File: src/rtl/debug_frame_sequencer_pkg.sv
// Shared debug-link definitions: default frame geometry, serialiser state encoding
// and the round-robin pick used by the link arbiter.
package debug_frame_sequencer_pkg;

    localparam int unsigned FRAME_BITS_DEF = 40;
    localparam int unsigned GAP_CYCLES_DEF = 2;
    localparam int unsigned CNT_W_DEF      = 16;

    typedef enum logic [1:0] {
        ST_IDLE  = 2'b00,
        ST_START = 2'b01,
        ST_SHIFT = 2'b10,
        ST_GAP   = 2'b11
    } seq_state_t;

    // Single requester wins outright; on a tie the one not served last wins.
    function automatic logic [1:0] rr_pick(input logic [1:0] valid, input logic last_grant);
        logic [1:0] pick;
        pick = 2'b00;
        case (valid)
            2'b01:   pick = 2'b01;
            2'b10:   pick = 2'b10;
            2'b11:   pick = last_grant ? 2'b01 : 2'b10;
            default: pick = 2'b00;
        endcase
        return pick;
    endfunction

endpackage

File: src/rtl/debug_rr_arbiter2.sv
// Two-way round-robin arbiter. Grant is combinational and only offered while
// enabled; the last-served requester is remembered on every accepted grant.
module debug_rr_arbiter2
    import debug_frame_sequencer_pkg::*;
(
    input  logic       i_clk,
    input  logic       i_reset_n,
    input  logic       i_enable,
    input  logic [1:0] i_valid,
    output logic [1:0] o_grant
);

    logic       r_last_grant;
    logic [1:0] w_grant;

    assign w_grant = i_enable ? rr_pick(i_valid, r_last_grant) : 2'b00;
    assign o_grant = w_grant;

    // Reset to 1 so requester 0 wins the first tie.
    always_ff @(posedge i_clk or negedge i_reset_n) begin
        if (!i_reset_n) begin
            r_last_grant <= 1'b1;
        end else if (w_grant != 2'b00) begin
            r_last_grant <= w_grant[1];
        end
    end

endmodule

File: src/rtl/debug_frame_sequencer.sv
// Shares the serial debug link between two requesters: arbitrate, send a start
// strobe, shift the frame out MSB first, then hold an idle gap for receiver re-arm.
//
// state | meaning
// IDLE  | link free, arbiter may grant
// START | data_start strobe cycle
// SHIFT | FRAME_BITS data bits on sout
// GAP   | GAP_CYCLES idle cycles, then frame counted
module debug_frame_sequencer
    import debug_frame_sequencer_pkg::*;
#(
    parameter int unsigned FRAME_BITS = FRAME_BITS_DEF,
    parameter int unsigned GAP_CYCLES = GAP_CYCLES_DEF,
    parameter int unsigned CNT_W      = CNT_W_DEF
) (
    input  logic                  i_debug_clk,
    input  logic                  i_reset_n,
    input  logic                  i_req0_valid,
    input  logic [FRAME_BITS-1:0] i_req0_data,
    output logic                  o_req0_ready,
    input  logic                  i_req1_valid,
    input  logic [FRAME_BITS-1:0] i_req1_data,
    output logic                  o_req1_ready,
    output logic                  o_data_start,
    output logic                  o_sout,
    output logic                  o_busy,
    output logic                  o_grant_id,
    output logic [CNT_W-1:0]      o_frames_sent
);

    localparam int unsigned BIT_W = $clog2(FRAME_BITS + 1);
    localparam int unsigned GAP_W = $clog2(GAP_CYCLES + 1);
    localparam logic [BIT_W-1:0] BIT_LAST = BIT_W'(FRAME_BITS);
    localparam logic [GAP_W-1:0] GAP_LOAD = GAP_W'(GAP_CYCLES - 1);

    seq_state_t            r_state;
    logic [FRAME_BITS-1:0] r_shreg;
    logic [BIT_W-1:0]      r_bit_cnt;
    logic [GAP_W-1:0]      r_gap_cnt;
    logic                  r_data_start;
    logic                  r_sout;
    logic                  r_busy;
    logic                  r_grant_id;
    logic [CNT_W-1:0]      r_frames_sent;

    logic [1:0]            w_grant;
    logic                  w_accept;
    logic                  w_idle;
    logic [FRAME_BITS-1:0] w_sel_data;

    assign w_idle = (r_state == ST_IDLE);

    debug_rr_arbiter2 u_arb (
        .i_clk     (i_debug_clk),
        .i_reset_n (i_reset_n),
        .i_enable  (w_idle),
        .i_valid   ({i_req1_valid, i_req0_valid}),
        .o_grant   (w_grant)
    );

    assign w_accept   = |w_grant;
    assign w_sel_data = w_grant[1] ? i_req1_data : i_req0_data;

    // Outputs are registered on the transition into each state, so they line up
    // with the state they describe rather than trailing it by a cycle.
    always_ff @(posedge i_debug_clk or negedge i_reset_n) begin
        if (!i_reset_n) begin
            r_state       <= ST_IDLE;
            r_shreg       <= '0;
            r_bit_cnt     <= '0;
            r_gap_cnt     <= '0;
            r_data_start  <= 1'b0;
            r_sout        <= 1'b0;
            r_busy        <= 1'b0;
            r_grant_id    <= 1'b0;
            r_frames_sent <= '0;
        end else begin
            case (r_state)
                ST_IDLE: begin
                    if (w_accept) begin
                        r_state      <= ST_START;
                        r_data_start <= 1'b1;
                        r_sout       <= 1'b0;
                        r_busy       <= 1'b1;
                        r_grant_id   <= w_grant[1];
                        r_shreg      <= w_sel_data;
                        r_bit_cnt    <= '0;
                    end
                end
                ST_START: begin
                    r_state      <= ST_SHIFT;
                    r_data_start <= 1'b0;
                    r_sout       <= r_shreg[FRAME_BITS-1];
                    r_shreg      <= {r_shreg[FRAME_BITS-2:0], 1'b0};
                    r_bit_cnt    <= BIT_W'(1);
                end
                ST_SHIFT: begin
                    if (r_bit_cnt == BIT_LAST) begin
                        r_state   <= ST_GAP;
                        r_sout    <= 1'b0;
                        r_gap_cnt <= GAP_LOAD;
                    end else begin
                        r_sout    <= r_shreg[FRAME_BITS-1];
                        r_shreg   <= {r_shreg[FRAME_BITS-2:0], 1'b0};
                        r_bit_cnt <= r_bit_cnt + BIT_W'(1);
                    end
                end
                ST_GAP: begin
                    if (r_gap_cnt == '0) begin
                        r_state       <= ST_IDLE;
                        r_busy        <= 1'b0;
                        r_frames_sent <= r_frames_sent + CNT_W'(1);
                    end else begin
                        r_gap_cnt <= r_gap_cnt - GAP_W'(1);
                    end
                end
                default: begin
                    r_state      <= ST_IDLE;
                    r_data_start <= 1'b0;
                    r_sout       <= 1'b0;
                    r_busy       <= 1'b0;
                end
            endcase
        end
    end

    assign o_req0_ready  = w_grant[0];
    assign o_req1_ready  = w_grant[1];
    assign o_data_start  = r_data_start;
    assign o_sout        = r_sout;
    assign o_busy        = r_busy;
    assign o_grant_id    = r_grant_id;
    assign o_frames_sent = r_frames_sent;

endmodule

File: config.mk
export PLATFORM = ihp-sg13g2
export DESIGN_NAME = debug_frame_sequencer
export DESIGN_NICKNAME = d
export VERILOG_FILES = /design/src/rtl/debug_frame_sequencer_pkg.sv /design/src/rtl/debug_rr_arbiter2.sv /design/src/rtl/debug_frame_sequencer.sv
export SDC_FILE = /design/constraint.sdc
export NUM_CORES = 1
export LEC_CHECK = 0
export ABC_AREA = 1
export BUFFER_PORTS_ARGS = -buffer_cell sg13g2_buf_2
export CAP_MARGIN = 20
export CORE_ASPECT_RATIO = 0.5
export CORE_UTILIZATION = 50
export CTS_BUF_LIST = sg13g2_buf_16
export CTS_CLUSTER_SIZE = 4
export DETAILED_ROUTE_END_ITERATION = 8
export PLACE_DENSITY = 0.88
export SYNTH_ARGS = -nofsm -noshare
export SYNTH_HDL_FRONTEND = slang
export SYNTH_HIERARCHICAL = 1
export SYNTH_SLANG_ARGS = --single-unit
File: constraint.sdc
create_clock -name i_debug_clk -period 1.8 [get_ports i_debug_clk]
set_input_delay 0.18 -clock i_debug_clk [delete_from_list [all_inputs] [get_ports i_debug_clk]]
set_output_delay 0.18 -clock i_debug_clk [all_outputs]
set_load 0.02 [all_outputs]
# Word-level counts from Yosys, hierarchy flattened
# Index checks and enable logic that the tools add are counted.
# op_classes
n_addsub	3
eq_ne	12
muxes	24
reduce_logical	16
# ops
operator	n
2-to-1 mux 40 bit	3
case mux 40 bit (3 select lines)	1
case mux 6 bit (3 select lines)	1
adder 16 x 1 -> 16 bit, second input constant	1
2-to-1 mux 2 bit	7
2-to-1 mux 6 bit	2
AND reduction 3 bit	4
inequality test 2 bit, second input constant	5
== test 2 bit, second input constant	4
case mux 2 bit (4 select lines)	1
AND reduction 2 bit	4
nonzero test 2 bit	4
adder 6 x 1 -> 6 bit, second input constant	1
== test 6 bit, second input constant	1
case mux 2 bit (3 select lines)	1
== test 2 x 1 -> 1 bit, second input constant	2
zero test 2 bit	2
2-to-1 mux 1 bit	4
case mux 1 bit (2 select lines)	2
case mux 2 bit (2 select lines)	1
case mux 1 bit (3 select lines)	1
nonzero test 3 bit	1
OR reduction 2 bit	1
subtractor 2 x 1 -> 2 bit, second input constant	1
# word_totals
reg_bits	71
inputBits	84
out_inout_bits	22

# Logic depth before layout (Yosys ltp)
# Gate-level depths: netlist (run 1).
# logic_depth
depth_word	6
ltp_mapped	10
mapped_depth_nobuf	10

# Modules after synthesis
# The synthesis (run 1) kept the hierarchy.
# by_module_without_submodules
mod	n_inst	cells_per_inst	area_each_um2
debug_frame_sequencer	1	413	6715.1
debug_rr_arbiter2	1	9	119.8

# Worst setup path before layout (run 1)
# Ideal clock, no wire load.
# synth_path
kind	reg2reg
startpoint	reg r_state[1]
endpoint	reg r_shreg[10]
setup_time_ps	126
arrival_ps	1460
setup_slack_ps	214
stages_incl_launch_ff	9
cell_sequence	dfrbpq_1 > nor2_1 > nand2_2 > a21oi_1 > buf_1 > buf_1 > mux2_1 > a21oi_1 > o21ai_1
# synth_between
elab_chain_cells	5
word_cells_on_any_way	12
classes_between	4 x eq/ne; 4 x mux; 4 x reduce/logical
# synth_rtl
item	line	rtl
from (decl)	debug_frame_sequencer.sv:36	seq_state_t r_state;
from (signal assigned)	debug_frame_sequencer.sv:68	r_state <= ST_IDLE;
from (signal assigned)	debug_frame_sequencer.sv:81	r_state <= ST_START;
from (signal assigned)	debug_frame_sequencer.sv:91	r_state <= ST_SHIFT;
zero test 2 bit (*)	debug_frame_sequencer.sv:51	assign w_idle = (r_state == ST_IDLE);
named net w_idle	debug_frame_sequencer.sv:48	logic w_idle;
2-to-1 mux 2 bit (*)	debug_rr_arbiter2.sv:16	assign w_grant = i_enable ? rr_pick(i_valid, r_last_grant) : 2'b00;
named net o_req1_ready	debug_frame_sequencer.sv:23	output logic o_req1_ready,
2-to-1 mux 40 bit / OR reduction 2 bit (equally long branches)	debug_frame_sequencer.sv:62, debug_frame_sequencer.sv:61	
2-to-1 mux 40 bit / inequality test 2 bit (equally long branches)	--	
case mux 40 bit (3 select lines) / AND reduction 3 bit (equally long branches)	--	
to (signal assigned)	debug_frame_sequencer.sv:86	r_shreg <= w_sel_data;
to (signal assigned)	debug_frame_sequencer.sv:94	r_shreg <= {r_shreg[FRAME_BITS-2:0], 1'b0};
to (signal assigned)	debug_frame_sequencer.sv:104	r_shreg <= {r_shreg[FRAME_BITS-2:0], 1'b0};
to (decl)	debug_frame_sequencer.sv:37	logic [FRAME_BITS-1:0] r_shreg;
# Mark *: on every way through the listed nets, which the timed path passes. The rest lies on a longest branch. The select of a mux whose other input is x is not followed.
# A chain may end at the register's enable or synchronous reset.

# Worst setup path in the final report (run 1)
# layout_path
startpoint	reg r_state[1]
endpoint	reg r_shreg[33]
# layout_between
elab_chain_cells	5
word_cells_on_any_way	12
classes_between	4 x eq/ne; 4 x mux; 4 x reduce/logical
# layout_rtl
item	line
zero test 2 bit (*)	debug_frame_sequencer.sv:51
named net w_idle	debug_frame_sequencer.sv:48
2-to-1 mux 2 bit	debug_rr_arbiter2.sv:16
2-to-1 mux 40 bit / OR reduction 2 bit (equally long branches)	debug_frame_sequencer.sv:62, debug_frame_sequencer.sv:61
2-to-1 mux 40 bit / inequality test 2 bit (equally long branches)	--
case mux 40 bit (3 select lines) / AND reduction 3 bit (equally long branches)	--
# Marks and branches as above.

==> results of run 1 <==
## power groups by stage
stage          Clock, mW  Combinational, mW  Sequential [mW]
2_1_floorplan          0               1.55             3.21
3_3_place_gp           0               2.13             3.20
3_5_place_dp           0               2.22             3.22
4_1_cts             1.94               2.24             3.21
5_1_grt             2.01               2.53             3.25
6_report            1.92               2.23             3.21
## per-layer routing
| metal | GRT usage (%) | routed length [microns] | part of all wire [%] | vias up |
|---|---|---|---|---|
| Metal4 | 0.207 | 326 | 2.5 | 0 |
| Metal5 | 0 | 0 | 0 | - |
| Metal1 | - | - | - | 1768 |
| Metal3 | 11.9 | 5420 | 41 | 57 |
| Metal2 | 19.5 | 7460 | 56 | 1383 |
## metrics by stage
stage	instances	util (%)	power [mW]	worst slack, ps
floorplan	422	-	4.76	214
global placement	555	61.2	5.33	301
detailed placement	555	61.2	5.44	214
CTS	581	67.5	7.39	218
global route	581	67.6	7.79	49.7
finish	581	67.6	7.36	196
## final cells by class
cell class                      count  area [sq um]
Fill cell                         631          4230
Sequential cell                    71          3480
Clock inverter                      9          49.0
Timing Repair Buffer              155          1330
Multi-Input combinational cell    296          3020
Inverter                           33           183
Clock buffer                       17           771
## worst max path at each step
| stage | startpoint | end | slack, ps |
|---|---|---|---|
| global placement | r_state[1] | r_shreg[16] | 300 |
| global route | r_state[0] | r_shreg[18] | 50 |
| detailed placement | r_state[1] | r_shreg[15] | 210 |
| finish | r_state[1] | r_shreg[33] | 200 |
| floorplan | r_state[1] | r_shreg[10] | 210 |
| CTS | r_state[1] | r_shreg[15] | 220 |
## state kept, by name, summed over array words and instances (netlist names)
register            count
r_bit_cnt               6
o_frames_sent          16
u_arb/r_last_grant      1
o_busy                  1
o_grant_id              1
o_sout                  1
r_shreg                40
o_data_start            1
r_state                 2
r_gap_cnt               2
## placed cells by master (no fill, tap or decap), types with 2 or more instances in the layout
master / synthesis / final
sg13g2_a21oi_1: 49 / 49
sg13g2_buf_1: 22 / 46
sg13g2_buf_16: 0 / 17
sg13g2_buf_2: 0 / 108
sg13g2_dfrbpq_1: 71 / 71
sg13g2_inv_1: 31 / 40
sg13g2_inv_2: 2 / 2
sg13g2_mux2_1: 37 / 37
sg13g2_nand2_1: 56 / 56
sg13g2_nand2_2: 4 / 4
sg13g2_nand2b_1: 8 / 8
sg13g2_nand3_1: 11 / 11
sg13g2_nand4_1: 3 / 3
sg13g2_nor2_1: 17 / 17
sg13g2_nor2b_1: 36 / 36
sg13g2_nor3_1: 2 / 2
sg13g2_nor3_2: 4 / 4
sg13g2_o21ai_1: 51 / 51
sg13g2_xnor2_1: 11 / 11
sg13g2_xor2_1: 3 / 3
## tightest hold or removal path, stage by stage
cell            delay (ps)
sg13g2_buf_2            70
sg13g2_nand3_1          40
sg13g2_nand2_1          40
## kinds of logic (layout without fill, tap and decap cells)
group | Yosys count | after routing | share of synthesized area [%]
flops | 71 | 71 | 50.9
simple gates | 144 | 144 | 17.8
buf+inv | 55 | 214 | 5.02
compound gates | 101 | 101 | 13.5
mux | 37 | 37 | 9.82
xor+xnor | 14 | 14 | 2.97
## repair_timing
action,CTS,global route
resized for setup,0,1
hold endpoints to repair,0,0
setup endpoints to repair,0,4
==> metrics.txt, run 1 <==
# TYPE chip_impl_metric gauge
chip_impl_info{name="run_status",value="complete, but fails checks"} 1
chip_impl_info{name="failing_checks",value="max-fanout violations"} 1
chip_impl_metric{name="worst_clock_skew_on_the_final_layout",unit="ps"} 11.7
chip_impl_metric{name="route.detailed.vias_per_inst",unit=""} 5.52
chip_impl_metric{name="worst_hold_path_stage_count",unit=""} 3
chip_impl_metric{name="slew_limit_fails",unit=""} 0
chip_impl_metric{name="drt-pass1-iter-count",unit=""} 4
chip_impl_metric{name="drc",unit=""} 0
chip_impl_info{name="synth.top_cells.by_count",value="sg13g2_dfrbpq_1, sg13g2_nand2_1, sg13g2_o21ai_1"} 1
chip_impl_metric{name="synthesis.area_per_instance",unit="sq um"} 16.2
chip_impl_metric{name="drt-wirelength-per-cell",unit="microns"} 22.7
chip_impl_metric{name="num_rows",unit=""} 21
chip_impl_metric{name="post_synth_num_cell_types",unit=""} 22
chip_impl_info{name="critical_path.reg2reg.startpoint",value="r_state[1]"} 1
chip_impl_metric{name="drv_cap",unit=""} 0
chip_impl_metric{name="post-route-min-period",unit="ps"} 1600
chip_impl_metric{name="worst-path-max-fanout",unit=""} 7
chip_impl_metric{name="cts.htree.levels",unit=""} 4
chip_impl_metric{name="setup-violations-final",unit=""} 0
chip_impl_metric{name="tightest_slew",unit="ps"} 251
chip_impl_info{name="synth.top_cells.by_area",value="sg13g2_dfrbpq_1, sg13g2_mux2_1, sg13g2_o21ai_1"} 1
chip_impl_metric{name="tightest_slew_margin_relative_to_the_limit",unit="%"} 90.0
chip_impl_metric{name="post_route_cells_drive_above_1_share",unit="%"} 23.8
chip_impl_metric{name="cts_buffers",unit=""} 17
chip_impl_info{name="postSynth.topFlopCell",value="sg13g2_dfrbpq_1"} 1
chip_impl_info{name="min_path_type",value="in -> reg"} 1
chip_impl_metric{name="initial_core_util",unit="%"} 52.3
chip_impl_metric{name="drt_iter0_markers",unit=""} 147
chip_impl_metric{name="die_height",unit="microns"} 118
chip_impl_info{name="synth_top_cell_by_area",value="sg13g2_dfrbpq_1"} 1
chip_impl_info{name="yosys.cell_count.top_type",value="sg13g2_dfrbpq_1"} 1
chip_impl_metric{name="placeableCoreArea",unit="sq mm"} 0.0131
chip_impl_metric{name="number_of_tap_instances",unit=""} 0
chip_impl_metric{name="number_of_antenna_violations_at_the_first_check_in_global_routing",unit=""} 0
chip_impl_metric{name="clock_edge_transition_at_the_registers_on_the_reported_setup_and_hold_paths",unit="ps"} 20
chip_impl_info{name="crit_path_cell_trace",value="nor2_1 > nand2_2 > a21oi_1 > buf_1 > buf_2 > buf_1 > mux2_1 > a21oi_1 > o21ai_1"} 1
chip_impl_metric{name="holdBufCountCts",unit=""} 0
chip_impl_metric{name="portBuffers",unit=""} 105
chip_impl_metric{name="post-synth-top-area-fraction",unit="%"} 50.9
chip_impl_metric{name="synthesis_warnings",unit=""} 4
chip_impl_metric{name="synthesis.nets",unit=""} 506
chip_impl_info{name="critPathTopFamily",value="buffers and inverters"} 1
chip_impl_metric{name="clk-insertion-delay-late",unit="ps"} 210
chip_impl_metric{name="vdd.ir_drop.worst",unit="uV"} 27200
chip_impl_metric{name="power.switching",unit="mW"} 2.01
chip_impl_metric{name="antenna_left",unit=""} 0
chip_impl_info{name="cp-start-kind",value="flop"} 1
chip_impl_metric{name="routed_wl",unit="microns"} 13200
chip_impl_metric{name="critical_path_cell_count",unit=""} 9
chip_impl_metric{name="timing.final.crit_share",unit="%"} 89.1
chip_impl_metric{name="grt_first_pass_wirelength",unit="microns"} 21100
chip_impl_metric{name="data_arrival_critical_path",unit="ps"} 1690
chip_impl_metric{name="setup-tns-final",unit="ps"} 0
chip_impl_info{name="hp-start",value="i_req0_valid"} 1
chip_impl_metric{name="crit_buf_inv",unit=""} 3
chip_impl_metric{name="p_sw_share",unit="%"} 27.3
chip_impl_info{name="critical_path_class",value="reg -> reg"} 1
chip_impl_metric{name="pwr-share-comb",unit="%"} 30.3
chip_impl_metric{name="worst_path_largest_cell_delay",unit="ps"} 220
chip_impl_metric{name="report.final.hold_viol_count",unit=""} 0
chip_impl_metric{name="ctsLongestPathBuffers",unit=""} 2
chip_impl_metric{name="synthCells",unit=""} 422
chip_impl_info{name="timing.critical_path.to_type",value="flop"} 1
chip_impl_metric{name="die_w",unit="microns"} 200
chip_impl_metric{name="critPathRequiredTime",unit="ps"} 1890
chip_impl_metric{name="reg2reg_slack",unit="ps"} 200
chip_impl_metric{name="power.share.sequential",unit="%"} 43.6
chip_impl_metric{name="pwr_density_cell",unit="mW/mm^2"} 833
chip_impl_metric{name="ys_seq_elements",unit=""} 71
chip_impl_metric{name="globalRouteTotalUtil",unit="%"} 7.70
chip_impl_metric{name="post_synth_instance_area",unit="sq mm"} 0.00683
chip_impl_metric{name="antenna_cells",unit=""} 0
chip_impl_metric{name="dr_total_vias",unit=""} 3208
chip_impl_info{name="grt_setup_unrepaired",value="false"} 1
chip_impl_metric{name="cts.repair_timing.setup_buffer_count",unit=""} 0
chip_impl_metric{name="place.detailed.hpwl",unit="microns"} 10500
chip_impl_metric{name="grt_start_max_net_pins",unit=""} 17
chip_impl_metric{name="die-area",unit="sq mm"} 0.0236
chip_impl_metric{name="numClockSinks",unit=""} 71
chip_impl_metric{name="p_int",unit="mW"} 5.35
chip_impl_metric{name="seq_area_frac_synth",unit="%"} 50.9
chip_impl_metric{name="globalRoute.totalOverflow",unit=""} 0
chip_impl_metric{name="fin_nets",unit=""} 658
chip_impl_metric{name="boundaryPins",unit=""} 106
chip_impl_metric{name="maximum_clock_frequency",unit="MHz"} 624
chip_impl_info{name="cts_root_buffer",value="sg13g2_buf_16"} 1
chip_impl_metric{name="gp_routability_congestion",unit=""} 0.511
chip_impl_metric{name="fanout_violations",unit=""} 1
chip_impl_metric{name="number_of_global_route_vias_before_repair",unit=""} 3455
chip_impl_info{name="cpMaxStageDelayCell",value="sg13g2_dfrbpq_1"} 1
chip_impl_metric{name="share_clk_of_total_power",unit="%"} 26.1
chip_impl_info{name="critical_path.reg2reg.endpoint",value="r_shreg[33]"} 1
chip_impl_metric{name="worst_r2r_path_depth",unit=""} 9
chip_impl_info{name="clock_tree_from_tritoncts",value="built"} 1
chip_impl_metric{name="p_leak",unit="nW"} 330
chip_impl_metric{name="area_delta_synth_final",unit="%"} 29.3
chip_impl_info{name="hold_end",value="u_arb/r_last_grant"} 1
chip_impl_metric{name="post_dp_cell_area",unit="sq mm"} 0.00800
chip_impl_metric{name="postLayoutCellArea",unit="sq mm"} 0.00883
chip_impl_metric{name="final_hold_slack",unit="ps"} 150
(Power assumes the default switching activity.)
==> run 2: changes to the inputs <==
BUFFER_PORTS_ARGS = -buffer_cell sg13g2_buf_4   (was -buffer_cell sg13g2_buf_2)
==> run 2 against run 1 <==
  * The flow still finishes with violations (max-fanout violations)
  * Die area unchanged
  * Critical path depth up 1
  * Non-clock buffer count shrank 2
  * Highest routed layer unchanged
  * Via count down 0.34%
  * Clock skew fell by 6.2 ps
  * First-iteration DRC count increased by 16%
  * Sequential power about the same
  * Clock power about the same
  * Combinational power up 4%
  * Power increased by 0.94%
  * Count of clock-buffer cells in the layout did not move
  * Fmax is 0.36% higher
  * Critical path type unchanged
==> metrics.txt, run 2 (same netlist as run 1, synthesis figures left out) <==
# TYPE chip_impl_metric gauge
chip_impl_metric{name="clock_edge_transition_at_the_registers_on_the_reported_setup_and_hold_paths",unit="ps"} 20
chip_impl_info{name="hold_end",value="u_arb/r_last_grant"} 1
chip_impl_metric{name="maximum_clock_frequency",unit="MHz"} 626
chip_impl_metric{name="drt-wirelength-per-cell",unit="microns"} 23.5
chip_impl_metric{name="die_w",unit="microns"} 200
chip_impl_metric{name="ctsLongestPathBuffers",unit=""} 2
chip_impl_metric{name="post-route-min-period",unit="ps"} 1600
chip_impl_metric{name="number_of_antenna_violations_at_the_first_check_in_global_routing",unit=""} 0
chip_impl_metric{name="worst-path-max-fanout",unit=""} 8
chip_impl_metric{name="data_arrival_critical_path",unit="ps"} 1670
chip_impl_info{name="run_status",value="complete, but fails checks"} 1
chip_impl_metric{name="antenna_cells",unit=""} 0
chip_impl_metric{name="initial_core_util",unit="%"} 52.3
chip_impl_metric{name="routed_wl",unit="microns"} 13600
chip_impl_metric{name="reg2reg_slack",unit="ps"} 200
chip_impl_metric{name="number_of_tap_instances",unit=""} 0
chip_impl_info{name="uppermost_routed_layer",value="Metal4"} 1
chip_impl_metric{name="area.sequential",unit="sq mm"} 0.00348
chip_impl_metric{name="drt_iter0_markers",unit=""} 171
chip_impl_info{name="clock_tree_from_tritoncts",value="built"} 1
chip_impl_metric{name="placeableCoreArea",unit="sq mm"} 0.0131
chip_impl_metric{name="area_delta_synth_final",unit="%"} 37.4
chip_impl_metric{name="cts_resized",unit=""} 0
chip_impl_metric{name="die-area",unit="sq mm"} 0.0236
chip_impl_metric{name="critPathRequiredTime",unit="ps"} 1870
chip_impl_metric{name="route.detailed.vias_per_inst",unit=""} 5.52
chip_impl_metric{name="slew_limit_fails",unit=""} 0
chip_impl_metric{name="portBuffers",unit=""} 105
chip_impl_metric{name="power.share.sequential",unit="%"} 43.1
chip_impl_metric{name="clk-insertion-delay-late",unit="ps"} 210
chip_impl_metric{name="num_rows",unit=""} 21
chip_impl_info{name="cts_root_buffer",value="sg13g2_buf_16"} 1
chip_impl_metric{name="cts.repair_timing.setup_buffer_count",unit=""} 0
chip_impl_metric{name="die_height",unit="microns"} 118
chip_impl_info{name="critical_path.reg2reg.endpoint",value="r_shreg[3]"} 1
chip_impl_info{name="crit_start",value="r_state[1]"} 1
chip_impl_info{name="timing.critical_path.to_type",value="flop"} 1
chip_impl_metric{name="metal2_wl",unit="microns"} 8060
chip_impl_metric{name="setup-violations-final",unit=""} 0
chip_impl_metric{name="gp_routability_congestion",unit=""} 0.513
chip_impl_metric{name="p_int",unit="mW"} 5.42
chip_impl_metric{name="tightest_slew",unit="ps"} 335
chip_impl_metric{name="worst_r2r_path_depth",unit=""} 10
chip_impl_metric{name="pwr-share-comb",unit="%"} 31.1
chip_impl_metric{name="pwr_density_cell",unit="mW/mm^2"} 791
chip_impl_metric{name="grt_first_pass_wirelength",unit="microns"} 21500
chip_impl_metric{name="drc",unit=""} 0
chip_impl_metric{name="timing.final.crit_share",unit="%"} 88.8
chip_impl_info{name="layout.cells.most_common_list",value="sg13g2_buf_4, sg13g2_dfrbpq_1, sg13g2_nand2_1"} 1
chip_impl_info{name="critical_path.reg2reg.startpoint",value="r_state[1]"} 1
chip_impl_metric{name="multi_input_comb_area",unit="sq mm"} 0.00301
chip_impl_metric{name="numClockSinks",unit=""} 71
chip_impl_metric{name="largest_register_ffs",unit=""} 40
chip_impl_info{name="critical_path_class",value="reg -> reg"} 1
chip_impl_info{name="max_flop_register",value="r_shreg"} 1
chip_impl_metric{name="report.final.hold_viol_count",unit=""} 0
chip_impl_metric{name="p_leak",unit="nW"} 308
chip_impl_info{name="min_path_type",value="in -> reg"} 1
chip_impl_metric{name="metal4RoutedLength",unit="microns"} 398
chip_impl_info{name="hp-start",value="i_req0_valid"} 1
chip_impl_metric{name="post_route_cells_drive_above_1_share",unit="%"} 23.5
chip_impl_metric{name="cts_buffers",unit=""} 17
chip_impl_metric{name="antenna_left",unit=""} 0
chip_impl_info{name="failing_checks",value="max-fanout violations"} 1
chip_impl_metric{name="place.detailed.hpwl",unit="microns"} 10800
chip_impl_metric{name="power.switching",unit="mW"} 2.02
chip_impl_metric{name="total_power_consumption",unit="mW"} 7.43
chip_impl_metric{name="globalRoute.totalOverflow",unit=""} 0
chip_impl_metric{name="drt-pass1-iter-count",unit=""} 4
chip_impl_metric{name="p_sw_share",unit="%"} 27.1
chip_impl_metric{name="holdBufCountCts",unit=""} 0
chip_impl_info{name="cp-start-kind",value="flop"} 1
chip_impl_metric{name="metal3_wirelength",unit="microns"} 5160
chip_impl_metric{name="cts.htree.levels",unit=""} 4
chip_impl_metric{name="fanout_violations",unit=""} 1
chip_impl_metric{name="final_hold_slack",unit="ps"} 157
chip_impl_metric{name="fill_cells",unit=""} 606
chip_impl_metric{name="grt_start_max_net_pins",unit=""} 17
chip_impl_metric{name="drv_cap",unit=""} 0
chip_impl_metric{name="fin_nets",unit=""} 656
chip_impl_metric{name="dr_total_vias",unit=""} 3197
chip_impl_metric{name="vdd.ir_drop.worst",unit="uV"} 21100
chip_impl_metric{name="setup-tns-final",unit="ps"} 0
chip_impl_metric{name="globalRouteTotalUtil",unit="%"} 8.01
chip_impl_metric{name="worst_hold_path_stage_count",unit=""} 3
chip_impl_metric{name="number_of_global_route_vias_before_repair",unit=""} 3331
chip_impl_metric{name="share_clk_of_total_power",unit="%"} 25.8
chip_impl_info{name="grt_setup_unrepaired",value="false"} 1
chip_impl_metric{name="boundaryPins",unit=""} 106
chip_impl_metric{name="worst_clock_skew_on_the_final_layout",unit="ps"} 5.46
chip_impl_metric{name="tightest_slew_margin_relative_to_the_limit",unit="%"} 86.7
chip_impl_info{name="mostFrequentLayoutCell",value="sg13g2_buf_4"} 1
==> run 2: worst max-delay path by stage <==
stage	depth (start not counted)	endpoint	slack (ps)
2_1_floorplan	8	r_shreg[10]	210
3_3_place_gp	9	r_shreg[5]	310
3_5_place_dp	9	r_shreg[8]	240
4_1_cts	10	r_shreg[3]	220
5_1_grt	10	r_shreg[3]	40
6_report	10	r_shreg[3]	200
==> run 2: routing by layer <==
metal | vias up | GRT usage [%]
Metal5 | - | 0
Metal1 | 1767 | -
Metal3 | 69 | 11.5
Metal4 | 0 | 0.113
Metal2 | 1361 | 21.5
==> run 2: critical path, stage by stage (launching register included) <==
cell,delay (ps)
sg13g2_dfrbpq_1,240
sg13g2_nor2_1,90
sg13g2_nand2_2,60
sg13g2_a21oi_1,80
sg13g2_nor4_1,320
sg13g2_nor2_1,90
sg13g2_nand2_1,100
sg13g2_buf_1,170
sg13g2_buf_1,200
sg13g2_nand2_1,90
sg13g2_o21ai_1,50
==> run 2: area by class of cell <==
class | instances | area share (%)
multi-input combinational | 296 | 32.1
sequential | 71 | 37.0
timing repair buffer | 153 | 20.2
clock inverter | 9 | 0.522
clock buffer | 17 | 8.21
inverter | 33 | 1.95
==> run 2: power groups by stage <==
stage | registers (mW) | clock network (mW) | logic [mW]
after floorplan | 3.21 | 0 | 1.55
after global placement | 3.20 | 0 | 2.19
after detailed placement | 3.22 | 0 | 2.29
after CTS | 3.21 | 1.95 | 2.32
after global routing | 3.25 | 2.01 | 2.59
final | 3.21 | 1.91 | 2.31
==> run 2: stage by stage <==
stage          util, %  cell area, sq um  std cells  setup WS (ps)
2_1_floorplan        -              6830        422            214
3_3_place_gp      65.6              8570        553            307
3_5_place_dp      65.6              8570        553            236
4_1_cts           71.9              9390        579            224
5_1_grt           71.9              9390        579           38.8
6_report          71.9              9390        579            202
==> run 3: changes to the inputs <==
CTS_BUF_LIST = not set   (was sg13g2_buf_16)
HOLD_SLACK_MARGIN = 0.15   (was not set)
PLACE_DENSITY = 0.76   (was 0.88)
==> run 3 against run 2 <==
  * Non-clock buffer count rose by 12
  * Core utilization rose by 0.78 points
  * Clock power barely moved
  * Sequential share of layout area fell by 0.40 points
  * Via count fell by 1.5%
  * Hold slack improved by 49 ps
  * Highest routed layer is now Metal5
  * Combinational power barely moved
  * Wire length fell by 5.9%
  * The run still ends with max-fanout violations unresolved
  * Global-route usage fell by 0.45 points
  * Final area rose by 1.1%
  * Setup slack improved by 1.8 ps
==> metrics.txt, run 3 (same netlist as run 1, synthesis figures left out) <==
# TYPE chip_impl_metric gauge
chip_impl_metric{name="postLayoutCellArea",unit="sq mm"} 0.00949
chip_impl_metric{name="cts_buffers",unit=""} 17
chip_impl_metric{name="number_of_antenna_violations_at_the_first_check_in_global_routing",unit=""} 0
chip_impl_metric{name="place.detailed.hpwl",unit="microns"} 10100
chip_impl_metric{name="die-area",unit="sq mm"} 0.0236
chip_impl_info{name="clock_tree_from_tritoncts",value="built"} 1
chip_impl_metric{name="routed_wl",unit="microns"} 12800
chip_impl_metric{name="drt-wirelength-per-cell",unit="microns"} 21.7
chip_impl_metric{name="critPathRequiredTime",unit="ps"} 1960
chip_impl_metric{name="fin_util",unit="%"} 72.7
chip_impl_metric{name="antenna_cells",unit=""} 0
chip_impl_metric{name="power.share.sequential",unit="%"} 43.4
chip_impl_metric{name="setup-violations-final",unit=""} 0
chip_impl_metric{name="pwr-share-comb",unit="%"} 31.2
chip_impl_info{name="critical_path_class",value="reg -> reg"} 1
chip_impl_metric{name="ctsLongestPathBuffers",unit=""} 2
chip_impl_metric{name="initial_core_util",unit="%"} 52.3
chip_impl_metric{name="numClockSinks",unit=""} 71
chip_impl_metric{name="power.switching",unit="mW"} 1.97
chip_impl_metric{name="post_dp_cell_area",unit="sq mm"} 0.00860
chip_impl_metric{name="route.detailed.vias_per_inst",unit=""} 5.33
chip_impl_metric{name="final_hold_slack",unit="ps"} 206
chip_impl_metric{name="fanout_violations",unit=""} 1
chip_impl_metric{name="drv_cap",unit=""} 0
chip_impl_metric{name="globalRouteTotalUtil",unit="%"} 7.56
chip_impl_metric{name="globalRoute.totalOverflow",unit=""} 0
chip_impl_metric{name="maximum_clock_frequency",unit="MHz"} 626
chip_impl_info{name="cp-start-kind",value="flop"} 1
chip_impl_metric{name="antenna_left",unit=""} 0
chip_impl_metric{name="tightest_slew_margin_relative_to_the_limit",unit="%"} 91.5
chip_impl_metric{name="share_clk_of_total_power",unit="%"} 25.4
chip_impl_metric{name="vdd.ir_drop.worst",unit="uV"} 8320
chip_impl_metric{name="clk-insertion-delay-late",unit="ps"} 290
chip_impl_metric{name="cts.htree.levels",unit=""} 4
chip_impl_metric{name="grt_first_pass_wirelength",unit="microns"} 20800
chip_impl_info{name="critical_path.reg2reg.startpoint",value="r_state[1]"} 1
chip_impl_metric{name="report.final.hold_viol_count",unit=""} 0
chip_impl_metric{name="p_int",unit="mW"} 5.41
chip_impl_metric{name="p_sw_share",unit="%"} 26.7
chip_impl_metric{name="drc",unit=""} 0
chip_impl_info{name="min_path_type",value="in -> reg"} 1
chip_impl_metric{name="num_rows",unit=""} 21
chip_impl_metric{name="largest_register_ffs",unit=""} 40
chip_impl_metric{name="data_arrival_critical_path",unit="ps"} 1760
chip_impl_metric{name="worst_hold_path_stage_count",unit=""} 5
chip_impl_info{name="critical_path.reg2reg.endpoint",value="r_shreg[38]"} 1
chip_impl_metric{name="reg2reg_slack",unit="ps"} 200
chip_impl_metric{name="metal4RoutedLength",unit="microns"} 118
chip_impl_metric{name="post-route-min-period",unit="ps"} 1600
chip_impl_metric{name="drt-pass1-iter-count",unit=""} 4
chip_impl_info{name="failing_checks",value="max-fanout violations"} 1
chip_impl_metric{name="tightest_slew",unit="ps"} 214
chip_impl_info{name="run_status",value="complete, but fails checks"} 1
chip_impl_metric{name="post_route_cells_drive_above_1_share",unit="%"} 23.2
chip_impl_metric{name="worst-path-max-fanout",unit=""} 8
chip_impl_metric{name="metal2_wl",unit="microns"} 7310
chip_impl_metric{name="timing.final.crit_share",unit="%"} 88.7
chip_impl_info{name="cts_root_buffer",value="sg13g2_buf_8"} 1
chip_impl_metric{name="number_of_tap_instances",unit=""} 0
chip_impl_metric{name="metal3_wirelength",unit="microns"} 5360
chip_impl_info{name="max_flop_register",value="r_shreg"} 1
chip_impl_metric{name="worst_clock_skew_on_the_final_layout",unit="ps"} 7.38
chip_impl_metric{name="drt_iter0_markers",unit=""} 106
chip_impl_info{name="timing.critical_path.to_type",value="flop"} 1
chip_impl_info{name="hp-start",value="i_req1_data[39]"} 1
chip_impl_metric{name="grt_start_max_net_pins",unit=""} 17
chip_impl_info{name="layout.cells.most_common_list",value="sg13g2_buf_4, sg13g2_dfrbpq_1, sg13g2_nand2_1"} 1
chip_impl_metric{name="gp_routability_congestion",unit=""} 0.542
chip_impl_metric{name="portBuffers",unit=""} 105
chip_impl_metric{name="placeableCoreArea",unit="sq mm"} 0.0131
chip_impl_metric{name="pwr_density_cell",unit="mW/mm^2"} 778
chip_impl_metric{name="die_w",unit="microns"} 200
chip_impl_metric{name="dr_total_vias",unit=""} 3148
chip_impl_metric{name="number_of_global_route_vias_before_repair",unit=""} 3373
chip_impl_info{name="grt_setup_unrepaired",value="false"} 1
chip_impl_metric{name="clock_edge_transition_at_the_registers_on_the_reported_setup_and_hold_paths",unit="ps"} 30
chip_impl_metric{name="boundaryPins",unit=""} 106
chip_impl_info{name="hold_end",value="r_shreg[39]"} 1
chip_impl_metric{name="setup-tns-final",unit="ps"} 0
chip_impl_info{name="mostFrequentLayoutCell",value="sg13g2_buf_4"} 1
chip_impl_metric{name="worst_r2r_path_depth",unit=""} 8
chip_impl_metric{name="p_leak",unit="nW"} 302
chip_impl_metric{name="die_height",unit="microns"} 118
chip_impl_metric{name="slew_limit_fails",unit=""} 0
chip_impl_metric{name="area_delta_synth_final",unit="%"} 38.9
chip_impl_metric{name="fin_nets",unit=""} 668
run 3: how the worst max path moves through the flow:
stage	startpoint	to	slack (ps)
final	r_state[1]	r_shreg[38]	200
after global routing	r_state[1]	r_shreg[38]	40
after CTS	i_req0_valid	r_shreg[14]	150
after detailed placement	r_state[1]	r_shreg[10]	190
after global placement	r_state[1]	r_shreg[11]	220
after floorplan	r_state[1]	r_shreg[10]	210
run 3: power by group through the flow:
stage	combinational, mW	clock (mW)	sequential (mW)
2_1_floorplan	1.55	0	3.21
3_3_place_gp	2.23	0	3.21
3_5_place_dp	2.27	0	3.22
4_1_cts	2.32	1.91	3.21
5_1_grt	2.60	1.97	3.25
6_report	2.30	1.88	3.20
run 3: per-stage QoR:
step,total power [mW],cells,worst slack [ps]
detailed placement,5.49,560,186
CTS,7.44,591,150
finish,7.38,591,204
global route,7.82,591,39.3
global placement,5.44,560,224
floorplan,4.76,422,214
run 3: critical path: stages (launching register included):
cell and delay (ps):
sg13g2_dfrbpq_1 230, sg13g2_nor2_1 150, sg13g2_nand2_2 90, sg13g2_a21oi_1 150, sg13g2_buf_1 230, sg13g2_buf_1 250, sg13g2_mux2_1 210, sg13g2_a21oi_1 80
sg13g2_o21ai_1 70
run 3: repair_timing:
action / in CTS / in global routing
hold buffers: 5 / 0
resized for setup: 0 / 2
endpoints found under the setup margin: 0 / 1
setup buffers: 0 / 0
endpoints found under the hold margin: 6 / 0
run 3: cell type report:
type | instances | area [sq um]
Clock buffer | 17 | 749
Clock inverter | 9 | 49.0
Inverter | 33 | 183
Fill cell | 602 | 3570
Multi-Input combinational cell | 296 | 3020
Timing Repair Buffer | 165 | 2010
Sequential cell | 71 | 3480
run 3: layer usage:
layer	GRT usage [%]	up-vias	part of all wire [%]
Metal5	0	-	0.23
Metal3	11.9	25	42
Metal2	19.1	1331	57
Metal4	0	2	0.92
Metal1	-	1790	-
